## config.mk

```make
export PLATFORM = asap7
export DESIGN_NAME = id_ex_stage
export DESIGN_NICKNAME = d
export VERILOG_FILES = /design/src/rtl/id_ex_stage.sv
export SDC_FILE = /design/constraint.sdc
export NUM_CORES = 1
export LEC_CHECK = 0
export ABC_AREA = 1
export BUFFER_PORTS_ARGS = -buffer_cell BUFx2_ASAP7_75t_R
export CORE_ASPECT_RATIO = 2
export CORE_MARGIN = 3
export CORE_UTILIZATION = 45
export CORNER = WC
export CTS_CLUSTER_DIAMETER = 15
export CTS_CLUSTER_SIZE = 30
export DETAILED_ROUTE_END_ITERATION = 6
export HOLD_SLACK_MARGIN = 10.0
export PLACE_DENSITY = 0.91
export SLEW_MARGIN = 10
export SYNTH_ARGS = -nofsm -noshare
export SYNTH_HDL_FRONTEND = slang
export SYNTH_SLANG_ARGS = --single-unit
```

## constraint.sdc

```tcl
# times in ps, capacitances in fF
create_clock -name clk -period 540 [get_ports clk]
set_input_delay 0 -clock clk [delete_from_list [all_inputs] [get_ports clk]]
set_output_delay 0 -clock clk [all_outputs]
set_load 1 [all_outputs]
```

## src/rtl/id_ex_stage.sv

```systemverilog
// ---------------------------------------------------------------------------
// id_ex_stage : ID/EX pipeline register placed right after the register file.
//
// Captures both read operands (with same-cycle writeback forwarded in), the
// sign-extended immediate, the register specifiers and the decode control bits
// for EX. Detects load-use hazards against the instruction already in EX and
// inserts one bubble per hazard, asking upstream to hold PC and IF/ID.
//
// Optional feature: define STALL_COUNT_EN to build the hazard-bubble counter;
// otherwise stall_count is tied to zero.
//
// Ports
//   clk, rst_n        clock, synchronous active-low reset
//   id_valid          decode slot holds a real instruction
//   id_rs/rt/rd       source / source / destination specifiers
//   id_uses_rt        instruction reads rt as a source
//   id_rdata1/2       register file read data for rs / rt
//   id_imm            sign-extended immediate
//   id_ctrl           {regWrite,memRead,memWrite,memToReg,aluSrc,regDst,aluOp[1:0]}
//   wb_reg_write      writeback enable
//   wb_write_reg      writeback destination
//   wb_write_data     writeback data
//   flush             kill the decode-slot instruction
//   stall_o           hold PC and IF/ID this cycle (combinational)
//   ex_valid          EX slot holds a real instruction
//   ex_rs/rt/rd       registered specifiers
//   ex_a, ex_b        registered operands after writeback patch
//   ex_imm            registered immediate
//   ex_ctrl           registered control, zero in a bubble
//   stall_count       number of hazard bubbles inserted
// ---------------------------------------------------------------------------
module id_ex_stage #(
  parameter int DATA_W = 32,
  parameter int REG_AW = 5
) (
  input  logic              clk,
  input  logic              rst_n,
  input  logic              id_valid,
  input  logic [REG_AW-1:0] id_rs,
  input  logic [REG_AW-1:0] id_rt,
  input  logic [REG_AW-1:0] id_rd,
  input  logic              id_uses_rt,
  input  logic [DATA_W-1:0] id_rdata1,
  input  logic [DATA_W-1:0] id_rdata2,
  input  logic [DATA_W-1:0] id_imm,
  input  logic [7:0]        id_ctrl,
  input  logic              wb_reg_write,
  input  logic [REG_AW-1:0] wb_write_reg,
  input  logic [DATA_W-1:0] wb_write_data,
  input  logic              flush,
  output logic              stall_o,
  output logic              ex_valid,
  output logic [REG_AW-1:0] ex_rs,
  output logic [REG_AW-1:0] ex_rt,
  output logic [REG_AW-1:0] ex_rd,
  output logic [DATA_W-1:0] ex_a,
  output logic [DATA_W-1:0] ex_b,
  output logic [DATA_W-1:0] ex_imm,
  output logic [7:0]        ex_ctrl,
  output logic [31:0]       stall_count
);

  localparam int MEM_READ_BIT = 6;

  // Register 0 reads as zero and is never overwritten by a writeback.
  function automatic logic signed [DATA_W-1:0] wb_patch(
    input logic [REG_AW-1:0] src,
    input logic [DATA_W-1:0] rdata,
    input logic              we,
    input logic [REG_AW-1:0] wreg,
    input logic [DATA_W-1:0] wdata
  );
    if (src == '0)
      return '0;
    else if (we && (wreg == src))
      return wdata;
    else
      return rdata;
  endfunction

  // ---- stage p0: decode slot, operand patch and hazard detection ----
  logic signed [DATA_W-1:0] op_a_p0;
  logic signed [DATA_W-1:0] op_b_p0;
  logic                     hazard_p0;
  logic                     bubble_p0;

  assign op_a_p0 = wb_patch(id_rs, id_rdata1, wb_reg_write, wb_write_reg, wb_write_data);
  assign op_b_p0 = wb_patch(id_rt, id_rdata2, wb_reg_write, wb_write_reg, wb_write_data);

  assign hazard_p0 = ex_valid && ex_ctrl[MEM_READ_BIT] && (ex_rt != '0) &&
                     ((ex_rt == id_rs) || (id_uses_rt && (ex_rt == id_rt))) &&
                     id_valid;

  // A flush already discards the dependent instruction, so no hold is needed.
  assign stall_o   = hazard_p0 && !flush && rst_n;
  assign bubble_p0 = flush || hazard_p0;

  // ---- stage p1: ID/EX register ----
  always_ff @(posedge clk) begin
    if (!rst_n || bubble_p0) begin
      ex_valid <= 1'b0;
      ex_ctrl  <= 8'h00;
      ex_rs    <= '0;
      ex_rt    <= '0;
      ex_rd    <= '0;
      ex_a     <= '0;
      ex_b     <= '0;
      ex_imm   <= '0;
    end else begin
      ex_valid <= id_valid;
      ex_ctrl  <= id_valid ? id_ctrl : 8'h00;
      ex_rs    <= id_rs;
      ex_rt    <= id_rt;
      ex_rd    <= id_rd;
      ex_a     <= op_a_p0;
      ex_b     <= op_b_p0;
      ex_imm   <= id_imm;
    end
  end

`ifdef STALL_COUNT_EN
  logic [31:0] stall_cnt_p1;

  always_ff @(posedge clk) begin
    if (!rst_n)
      stall_cnt_p1 <= 32'h0;
    else if (stall_o)
      stall_cnt_p1 <= stall_cnt_p1 + 32'd1;
  end

  assign stall_count = stall_cnt_p1;
`else
  assign stall_count = 32'h0;
`endif

endmodule
```

==> results of run 1 <==
==> power by group through the flow <==
stage,combinational [W],sequential (W),clock [W]
6_report,0.000124,0.000220,0.000282
2_1_floorplan,0.0000453,0.000225,0
3_5_place_dp,0.0000734,0.000226,0
3_3_place_gp,0.0000726,0.000225,0
5_1_grt,0.000129,0.000220,0.000288
4_1_cts,0.0000925,0.000219,0.000279
==> worst max-delay path, delay by kind of cell (launching register included) <==
kind	cells	cell delay, ps
xor gates and xnor gates	1	65
and+or+nand+nor	4	128
DFF	1	106
AOI/OAI and AO/OA	1	37
buffers and inverters	2	147
==> layout make-up <==
| type | instances | area, um^2 | share of cell area [%] |
|---|---|---|---|
| Clock buffer | 25 | 5.759 | 4.158 |
| Clock inverter | 7 | 0.9040 | 0.6527 |
| Tie cell | 32 | 1.400 | 1.011 |
| Inverter | 163 | 7.130 | 5.148 |
| Timing Repair Buffer | 761 | 55.78 | 40.28 |
| Sequential cell | 120 | 34.99 | 25.27 |
| Tap cell | 134 | 3.907 | 2.821 |
| Multi-Input combinational cell | 291 | 28.62 | 20.67 |
==> layer usage <==
layer	up-vias	track usage, %
M5	0	8.539
M3	876	19.35
M1	3294	-
M2	4350	14.64
M4	239	7.140
M7	-	0
M6	0	0
==> cells in the final DEF, fill, tap and decap left out, types with 2 or more instances in the layout <==
master and count:
BUFx2 754, INVx1 163, DFFHQNx1 120, NOR2x1 72
NAND2x1 69, OA21x2 64, AND3x1 51, TIELOx1 32
BUFx10 18, XNOR2x2 11, XOR2x2 9, BUFx24 4
BUFx3 3, BUFx6f 3, NOR3x1 2, NAND2x2 2
OR5x1 2, NAND3x1 2, INVx3 2, INVx6 2
BUFx4f 2, INVx5 2
==> worst max path at each step <==
stage	startpoint	end	slack [ps]	cells after the start
after floorplan	ex_rt[4]	ex_imm[10]	143	7
after global placement	ex_rt[4]	ex_valid	84	7
after detailed placement	ex_rt[1]	ex_valid	68	7
after CTS	ex_rt[1]	ex_ctrl[0]	36	8
after global routing	ex_rt[0]	ex_a[30]	9	8
final	ex_rt[1]	ex_b[6]	19	8
==> sequential cells by signal (all words and copies together) (netlist names) <==
signal / flops
ex_rs: 5
ex_rt: 5
ex_b: 32
ex_imm: 32
ex_rd: 5
ex_valid: 1
ex_a: 32
ex_ctrl: 8
==> through the flow <==
step           instances  power [W]  hold slack [ps]
2_1_floorplan        667  0.0002706            3.879
3_3_place_gp        1031  0.0002981            30.34
3_5_place_dp        1031  0.0002991            30.64
4_1_cts             1276  0.0005905           -69.02
5_1_grt             1533  0.0006377           -59.43
6_report            1533  0.0006263           -56.85
==> cells by family after synthesis <==
logic type	synth area share (%)
buffers and inverters	16.58
DFF	45.95
AOI/OAI and AO/OA	9.037
other	0.05744
and+or+nand+nor	24.16
xor gates and xnor gates	4.212
==> what timing repair did <==
| item | 4_1_cts | 5_1_grt |
|---|---|---|
| hold endpoints to repair | 120 | 120 |
| gates resized for setup | 0 | 1 |
| setup endpoints to repair | 0 | 3 |
| hold buffers | 213 | 257 |
==> summary.txt, run 1 <==
Clocking
  – Clk slew on worst S/H paths: 27 ps
  – Clock Tree Buf Depth: 2
  – Setup Fix Bufs, Post-CTS: 0
  – TritonCTS buffer count: 17
  – Total clock sinks: 120
  – H-tree levels: 4
  – TritonCTS clock tree: built
  – Clock Latency Late Sink: 125 ps
  – Root Driver: BUFx4

Yosys
  – Top-area cell type share of the netlist area: 45.95%
  – Mapped Cells: 636
  – Seq/Total Area, Yosys: 45.95%
  – Unique cell type count in the Yosys netlist: 23
  – Yosys warning total: 1
  – FF+latch count, synth: 120
  – Syn_area_per_cell: 0.1197 um^2
  – Post-synth top cells: 163 x INVx1, 120 x DFFHQNx1, 72 x NOR2x1, 69 x NAND2x1, 64 x OA21x2
  – Count leader, synth: INVx1
  – Async set-reset flop share out of synthesis: 0%
  – Synth area leader: DFFHQNx1
  – Synth Cell Area: 76.15 um^2
  – Ys flop type: DFFHQNx1
  – Top area cells in the synthesized netlist: DFFHQNx1 46%, INVx1 9.4%, OA21x2 8.6%

Power
  – Combinational Power Share: 19.9%
  – Clk pwr share: 45.0%
  – Lkg Pwr: 1794 nW
  – Sw Share: 24.23%
  – Sw power: 0.0001518 W
  – Seq pwr share: 35.1%
  – Power Internal: 0.0004728 W
  – VDD IR-drop max: 2612 uV
  – Power Density: 4522 nW/um^2

Run
  – Max Cap Viol: 0

Timing
  – Final slew viol count: 0
  – Clock Skew: 9.921 ps
  – Worst slew pin tran: 220.0 ps
  – Final worst setup slack: 19.22 ps
  – Final setup TNS: 0 ps
  – RSZ-0062 raised after global routing: no
  – Fmax: 1920 MHz
  – Final hold vios: 103
  – Slew Limit Headroom: 31.24%
  – Setup violations, final: 0
  – Final Critical Period: 520.8 ps
  – Final hold slack: -56.85 ps
  – Final period utilization: 96.44%

Place
  – Placed wire-length estimate: 2.159 mm
  – DP Worst Slack: 68.16 ps
  – Area post-placement: 97.44 um^2
  – IO buf count: 282
  – Gp weighted congestion: 0.5775

Drt
  – Vias per cell: 5.714
  – WL M3: 1.861 mm
  – DRT antenna net count: 0
  – DR WL/cell: 2.508 um
  – DR top layer: M5
  – Drt initial violations: 112
  – Drt drc: 0
  – Detailed Routing Iterations Pass 1: 4
  – Vias: 8759
  – M2 wire length: 973 um
  – M4 wire len: 560 um
  – WL final: 3.845 mm

Floorplan
  – Die area: 370.8 um^2
  – Die X: 15.20 um
  – Die height: 24.40 um
  – Core Area: 165.1 um^2
  – I/O pin total: 315
  – Cell row count: 67
  – Initial Util: 46.13%

Cells and area
  – Fraction of layout cells with a size suffix above 1: 63.05%
  – Ant. Diodes: 0
  – Final std cell area, no fill: 138.5 um^2
  – Final design utilization: 83.89%
  – Nets: 1548
  – Area grow syn2layout: 81.87%
  – Layout fillers: 556

Setup path
  – CP Launch Type: register
  – Delay of the slowest critical-path stage: 107 ps
  – Crit-path slowest cell: BUFx3
  – Critical Path End Type: register
  – Critical path arrival: 634 ps
  – Reg2reg path depth: 8
  – Worst R2R Setup Slack: 19 ps
  – Worst flop-to-flop path startpoint: ex_rt[1]
  – CP cell instances: XOR2x2 > NAND2x1 > NOR3x1 > OAI21x1 > NAND3x1 > BUFx3 > NOR2x1 > BUFx2
  – Crit-path max FO: 32
  – Crit path required time: 653 ps
  – R2r endpoint: ex_b[6]
  – Crit Path Category: register to register

Min path
  – Worst Hold End: ex_a[15]
  – Hold Path Class: primary input to register
  – Hold Startpoint: id_rdata1[15]
  – WHS Path Cells: 4

Global routing
  – Gr ovfl total: 0
  – First-pass GRT wire length: 4.359 mm
  – Vias in the first global route: 7121
  – Largest net degree at the start of global routing: 43
  – Total track usage: 10.01%

Outcome
  – Status: finished, violations left
  – Failing checks: hold timing
No activity file was read; power rests on OpenSTA's default activity.
==> inputs of run 2 (changes only) <==
- BUFFER_PORTS_ARGS: -buffer_cell BUFx2_ASAP7_75t_R -> unset
- DONT_BUFFER_PORTS: unset -> 1
- PLACE_DENSITY: 0.91 -> 0.76
- clock period: 540 -> 440 ps (I/O delays scaled with it)
==> summary.txt, run 2 (synthesis gave the netlist of run 1 again) <==
Outcome
  – Status: finished, violations left
  – Failing checks: hold timing

Place
  – IO buf count: 0 (-100%)
  – DP Worst Slack: 10.23 ps (-57.93 ps)
  – Area post-placement: 77.23 um^2 (-21%)
  – Gp weighted congestion: 0.5727 (-0.83%)
  – Placed wire-length estimate: 2.016 mm (-6.6%)

Setup path
  – Worst R2R Setup Slack: 4 ps (-15 ps)
  – R2r endpoint: ex_rs[2]
  – Crit Path Category: register to register
  – Crit path launch: ex_rt[1]
  – Worst flop-to-flop path startpoint: ex_rt[1]
  – Critical Path End Type: register
  – CP Depth: 8 (unchanged)
  – CP Launch Type: register
  – CP delay by family, top: buffers and inverters
  – Delay of the slowest critical-path stage: 103 ps (-4 ps)
  – Worst setup path end: ex_rs[2]
  – Crit-path max FO: 11 (-66%)
  – Crit path required time: 542 ps (-112 ps)
  – Critical path arrival: 537 ps (-97 ps)
  – Most frequent CP cell: BUFx2
  – Reg2reg path depth: 8 (unchanged)
  – CP cell instances: XOR2x2 > NAND2x1 > NOR3x1 > OAI21x1 > BUFx3 > BUFx2 > AND3x1 > BUFx2
  – Buf/Inv on CP: 3 (+1)
  – Crit-path slowest cell: DFFHQNx1

Power
  – Power Density: 6405 nW/um^2 (+42%)
  – Lkg Pwr: 1259 nW (-30%)
  – Clk pwr share: 46.7% (+1.7 points)
  – VDD IR-drop max: 3831 uV (+47%)
  – Seq pwr share: 38.5% (+3.4 points)
  – Sw Share: 23.05% (-1.2 points)
  – Final Total Pwr: 0.0007005 W (+12%)
  – Combinational Power Share: 14.9% (-5.0 points)
  – Sw power: 0.0001615 W (+6.4%)
  – Power Internal: 0.0005378 W (+14%)

Clocking
  – H-tree levels: 4 (unchanged)
  – Clock Tree Buf Depth: 2 (unchanged)
  – TritonCTS buffer count: 17 (unchanged)
  – Clock Latency Late Sink: 122 ps (-3 ps)
  – Root Driver: BUFx4
  – TritonCTS clock tree: built
  – Setup Fix Bufs, Post-CTS: 0 (unchanged)
  – Total clock sinks: 120 (unchanged)
  – Clk slew on worst S/H paths: 23 ps (-4 ps)

Global routing
  – Vias in the first global route: 5595 (-21%)
  – Total track usage: 7.972% (-2.0 points)
  – Largest net degree at the start of global routing: 38 (-12%)
  – Gr ovfl total: 0 (unchanged)
  – First-pass GRT wire length: 3.475 mm (-20%)

Min path
  – Hold Path Class: primary input to register

Floorplan
  – Core Area: 165.1 um^2 (unchanged)
  – Cell row count: 67 (unchanged)
  – Die area: 370.8 um^2 (unchanged)
  – I/O pin total: 315 (unchanged)
  – Initial Util: 46.13% (unchanged)
  – Die height: 24.40 um (unchanged)
  – Die X: 15.20 um (unchanged)

Timing
  – Worst slew pin tran: 127.7 ps (-92.37 ps)
  – Setup violations, final: 0 (unchanged)
  – Final hold slack: -86.65 ps (-29.80 ps)
  – Clock Skew: 8.702 ps (-1.219 ps)
  – Final hold vios: 120 (+17%)
  – Final slew viol count: 0 (unchanged)
  – Final worst setup slack: 4.394 ps (-14.83 ps)
  – Slew Limit Headroom: 60.10% (+29 points)
  – Final Critical Period: 435.6 ps (-85.17 ps)
  – Fmax: 2296 MHz (+20%)
  – Final period utilization: 99.00% (+2.6 points)

Cells and area
  – Commonest cells after routing, fill and taps aside: 356 x BUFx2, 163 x INVx1, 120 x DFFHQNx1
  – Biggest regs: ex_a (32), ex_b (32), ex_imm (32)
  – Final std cell area, no fill: 109.4 um^2 (-21%)
  – Fraction of layout cells with a size suffix above 1: 48.40% (-15 points)
  – Area grow syn2layout: 43.62%
  – Ant. Diodes: 0 (unchanged)
  – Commonest non-fill, non-tap cell in the layout: BUFx2
  – Nets: 1151 (-26%)

Drt
  – Drt initial violations: 130 (+16%)
  – M2 wire length: 711 um (-27%)
  – M4 wire len: 533 um (-4.8%)
  – Vias: 6444 (-26%)
  – WL M3: 1.295 mm (-30%)
  – Drt drc: 0 (unchanged)
  – DRT antenna net count: 0 (unchanged)
  – Vias per cell: 5.673 (-0.72%)
  – DR WL/cell: 2.563 um (+2.2%)
  – WL final: 2.911 mm (-24%)
  – Detailed Routing Iterations Pass 1: 4 (unchanged)

Run
  – Max Cap Viol: 0 (unchanged)
==> run 2: changes by cell type in the layout (fill, tap and decap cells not counted) <==
cell | before | now
INVx5 | 2 | 4
BUFx2 | 754 | 356
BUFx4f | 2 | 0
INVx3 | 2 | 4
BUFx5 | 1 | 2
INVx6 | 2 | 0
BUFx10 | 18 | 17
BUFx3 | 3 | 4
==> run 2: worst min path at each step <==
| stage | start | endpoint | slack [ps] | cells after the start |
|---|---|---|---|---|
| detailed placement | id_imm[21] | ex_imm[21] | 4 | 1 |
| global placement | id_imm[25] | ex_imm[25] | 4 | 1 |
| global route | id_rdata1[5] | ex_a[5] | -91 | 3 |
| finish | id_rdata1[20] | ex_a[20] | -87 | 3 |
| CTS | id_imm[31] | ex_imm[31] | -102 | 2 |
| floorplan | id_imm[10] | ex_imm[10] | 4 | 1 |
==> run 2: repair_timing <==
| action | in CTS | in global routing |
|---|---|---|
| resized for setup | 1 | 0 |
| endpoints found under the hold margin | 120 | 120 |
| hold buffers | 160 | 191 |
| setup endpoints to repair | 2 | 0 |
==> run 2: per-layer routing <==
metal | vias up | part of all wire (%) | GRT usage, %
M7 | - | 0 | 0
M4 | 213 | 18 | 8.228
M2 | 3161 | 24 | 11.15
M5 | 0 | 13 | 6.386
M3 | 570 | 44 | 14.26
M1 | 2500 | - | -
M6 | 0 | 0 | 0
==> run 2: cell type report <==
| class | count | area [um^2] |
|---|---|---|
| clock buffers | 23 | 5.395 |
| clock inverters | 9 | 1.021 |
| fillers | 713 | 55.72 |
| inverters | 163 | 7.130 |
| multi-input cells | 291 | 28.62 |
| flip-flops and latches | 120 | 34.99 |
| well taps | 134 | 3.907 |
| tie cells | 32 | 1.400 |
| repair buffers | 364 | 26.90 |
==> run 2: power groups by stage <==
stage / Sequential (W) / Combinational (W) / Clock, W
after floorplan: 0.000276 / 0.0000554 / 0
after global placement: 0.000277 / 0.0000565 / 0
after detailed placement: 0.000277 / 0.0000572 / 0
after CTS: 0.000269 / 0.0000790 / 0.000329
after global routing: 0.000270 / 0.000109 / 0.000337
final: 0.000269 / 0.000104 / 0.000327
==> run 2: metrics by stage <==
step / TNS (ps) / instances / utilization (%) / hold WS [ps]
CTS: 0 / 945 / 57.81 / -101.6
global route: -9.308 / 1136 / 66.25 / -90.55
detailed placement: 0 / 753 / 46.78 / 4.426
global placement: 0 / 753 / 46.78 / 4.132
finish: 0 / 1136 / 66.25 / -86.65
floorplan: 0 / 667 / - / 3.879
==> run 2: worst reg2reg max path: cells and delay by family, from the launching register on <==
family	cells	stage delay (ps)
AOI/OAI and AO/OA	1	28
xor gates and xnor gates	1	57
buffers and inverters	3	122
DFF	1	103
and+or+nand+nor	3	106
==> inputs of run 3 (changes only) <==
- CORE_ASPECT_RATIO: 2 -> 1.4
==> summary.txt, run 3 (synthesis gave the netlist of run 1 again) <==
Outcome
  – Status: finished, violations left
  – Failing checks: hold timing, setup timing

Floorplan
  – Die X: 16.99 um (+12%)
  – Die area: 363.5 um^2 (-2.0%)
  – Die height: 21.39 um (-12%)
  – I/O pin total: 315 (unchanged)
  – Cell row count: 56 (-16%)
  – Core Area: 165.7 um^2 (+0.40%)
  – Initial Util: 45.94% (-0.18 points)

Drt
  – Vias per cell: 5.760 (+1.5%)
  – Drt drc: 0 (unchanged)
  – Detailed Routing Iterations Pass 1: 4 (unchanged)
  – Vias: 6342 (-1.6%)
  – DRT antenna net count: 0 (unchanged)
  – Drt initial violations: 141 (+8.5%)
  – M2 wire length: 632 um (-11%)
  – DR WL/cell: 2.525 um (-1.5%)
  – M4 wire len: 487 um (-8.6%)
  – WL M3: 1.274 mm (-1.6%)
  – WL final: 2.780 mm (-4.5%)

Clocking
  – TritonCTS clock tree: built
  – TritonCTS buffer count: 17 (unchanged)
  – H-tree levels: 4 (unchanged)
  – Clock Latency Late Sink: 122 ps (about the same)
  – Clock Tree Buf Depth: 2 (unchanged)
  – Root Driver: BUFx4
  – Total clock sinks: 120 (unchanged)
  – Clk slew on worst S/H paths: 24 ps (about the same)

Timing
  – Fmax: 2262 MHz (-1.4%)
  – Worst slew pin tran: 210.3 ps (+82.66 ps)
  – Final hold vios: 120 (unchanged)
  – Setup violations, final: 1 (+1)
  – Clock Skew: 9.797 ps (+1.095 ps)
  – Final worst setup slack: -1.998 ps (-6.392 ps)
  – Final hold slack: -85.17 ps (+1.479 ps)
  – Final slew viol count: 0 (unchanged)
  – Final Critical Period: 442.0 ps (+6.392 ps)
  – Slew Limit Headroom: 34.27% (-26 points)
  – Final period utilization: 100.5% (+1.5 points)

Global routing
  – Gr ovfl total: 0 (unchanged)
  – Largest net degree at the start of global routing: 65 (+71%)
  – Vias in the first global route: 5710 (+2.1%)
  – Total track usage: 7.901% (-0.070 points)
  – First-pass GRT wire length: 3.414 mm (-1.8%)

Power
  – Lkg Pwr: 1223 nW (-2.9%)
  – Power Density: 6293 nW/um^2 (-1.7%)
  – VDD IR-drop max: 3327 uV (-13%)

Place
  – Placed wire-length estimate: 1.988 mm (-1.4%)
  – Gp weighted congestion: 0.5430 (-5.2%)
  – Placed Cells: 729 (-3.2%)
  – IO buf count: 0 (unchanged)

Setup path
  – Crit path required time: 536 ps (-6 ps)
  – Critical path arrival: 538 ps (about the same)
  – CP Launch Type: register
  – Reg2reg path depth: 7 (-1)
  – Worst R2R Setup Slack: -2 ps (-6 ps)
  – Crit Path Category: register to register
  – Crit-path max FO: 29 (+18)
  – Critical Path End Type: register
  – R2r endpoint: ex_imm[28]
  – Worst flop-to-flop path startpoint: ex_rt[1]

Cells and area
  – Final design utilization: 64.89% (-1.4 points)
  – Commonest cells after routing, fill and taps aside: 342 x BUFx2, 163 x INVx1, 120 x DFFHQNx1
  – Ant. Diodes: 0 (unchanged)
  – Area grow syn2layout: 41.24%
  – Biggest regs: ex_a (32), ex_b (32), ex_imm (32)
  – Layout fillers: 683 (-4.2%)
  – Fraction of layout cells with a size suffix above 1: 47.62% (-0.78 points)
  – Non-Filler Instances: 1101 (-3.1%)
  – Commonest non-fill, non-tap cell in the layout: BUFx2
  – Nets: 1138 (-1.1%)

Min path
  – Hold Path Class: primary input to register
  – Hold Startpoint: id_rdata1[20]
  – WHS Path Cells: 3 (unchanged)
  – Worst Hold End: ex_a[20]

Run
  – Max Cap Viol: 0 (unchanged)
-- run 3: worst max-delay path, stage by stage (launching register included) --
cell and delay (ps):
DFFHQNx1 103, XOR2x2 57, NAND2x1 23, NOR3x1 29, OAI21x1 50, BUFx6f 48, BUFx6f 45, AND3x1 51
-- run 3: stage by stage --
stage	TNS, ps	hold WS, ps	cell area [um^2]	total power [W]	setup slack [ps]
finish	-1.998	-85.17	107.6	0.0006769	-1.998
global route	-142.9	-91.88	107.6	0.0006937	-10.69
CTS	0	-102.3	94.00	0.0006543	14.78
detailed placement	0	4.395	76.62	0.0003344	18.06
global placement	0	4.085	76.62	0.0003336	33.34
floorplan	0	3.879	77.51	0.0003319	42.78
-- run 3: what timing repair did --
| item | CTS | global route |
|---|---|---|
| resized for setup | 0 | 0 |
| endpoints found under the setup margin | 0 | 1 |
| endpoints found under the hold margin | 120 | 120 |
| hold buffers | 154 | 184 |
| setup buffers | 0 | 2 |
-- run 3: routing by layer --
layer / up-vias / global-route usage [%] / share of wire [%]
M1: 2475 / - / -
M2: 3116 / 9.969 / 23
M3: 527 / 14.53 / 46
M4: 224 / 7.904 / 18
M5: 0 / 7.268 / 14
M6: 0 / 0 / 0
M7: - / 0 / 0
-- run 3: worst max path at each step --
stage                            end  slack, ps  cells past startpoint     start
after global placement    ex_imm[12]         33                      7  ex_rt[4]
after global routing      ex_imm[28]        -11                      7  ex_rt[1]
final                     ex_imm[28]         -2                      7  ex_rt[1]
after CTS                 ex_imm[16]         15                      7  ex_rt[4]
after detailed placement  ex_imm[16]         18                      7  ex_rt[4]
after floorplan           ex_imm[10]         43                      7  ex_rt[4]
-- run 3: report_power, final --
group / leakage (nW) / total [W] / switching, W / internal, W
combinational: 783 / 0.000103 / 0.0000441 / 0.0000580
sequential: 323 / 0.000269 / 0.00000367 / 0.000265
clock: 117 / 0.000305 / 0.000120 / 0.000185
total: 1220 / 0.000677 / 0.000167 / 0.000508
-- run 3: cell type report --
type                            instances  area [um^2]  area share [%]
Clock buffer                           21        4.564           4.243
Tap cell                              112        3.266           3.036
Timing Repair Buffer                  351        26.13           24.29
Multi-Input combinational cell        291        28.49           26.49
Sequential cell                       120        34.99           32.53
Inverter                              163        7.130           6.629
Clock inverter                         11        1.589           1.478
Tie cell                               32        1.400           1.301
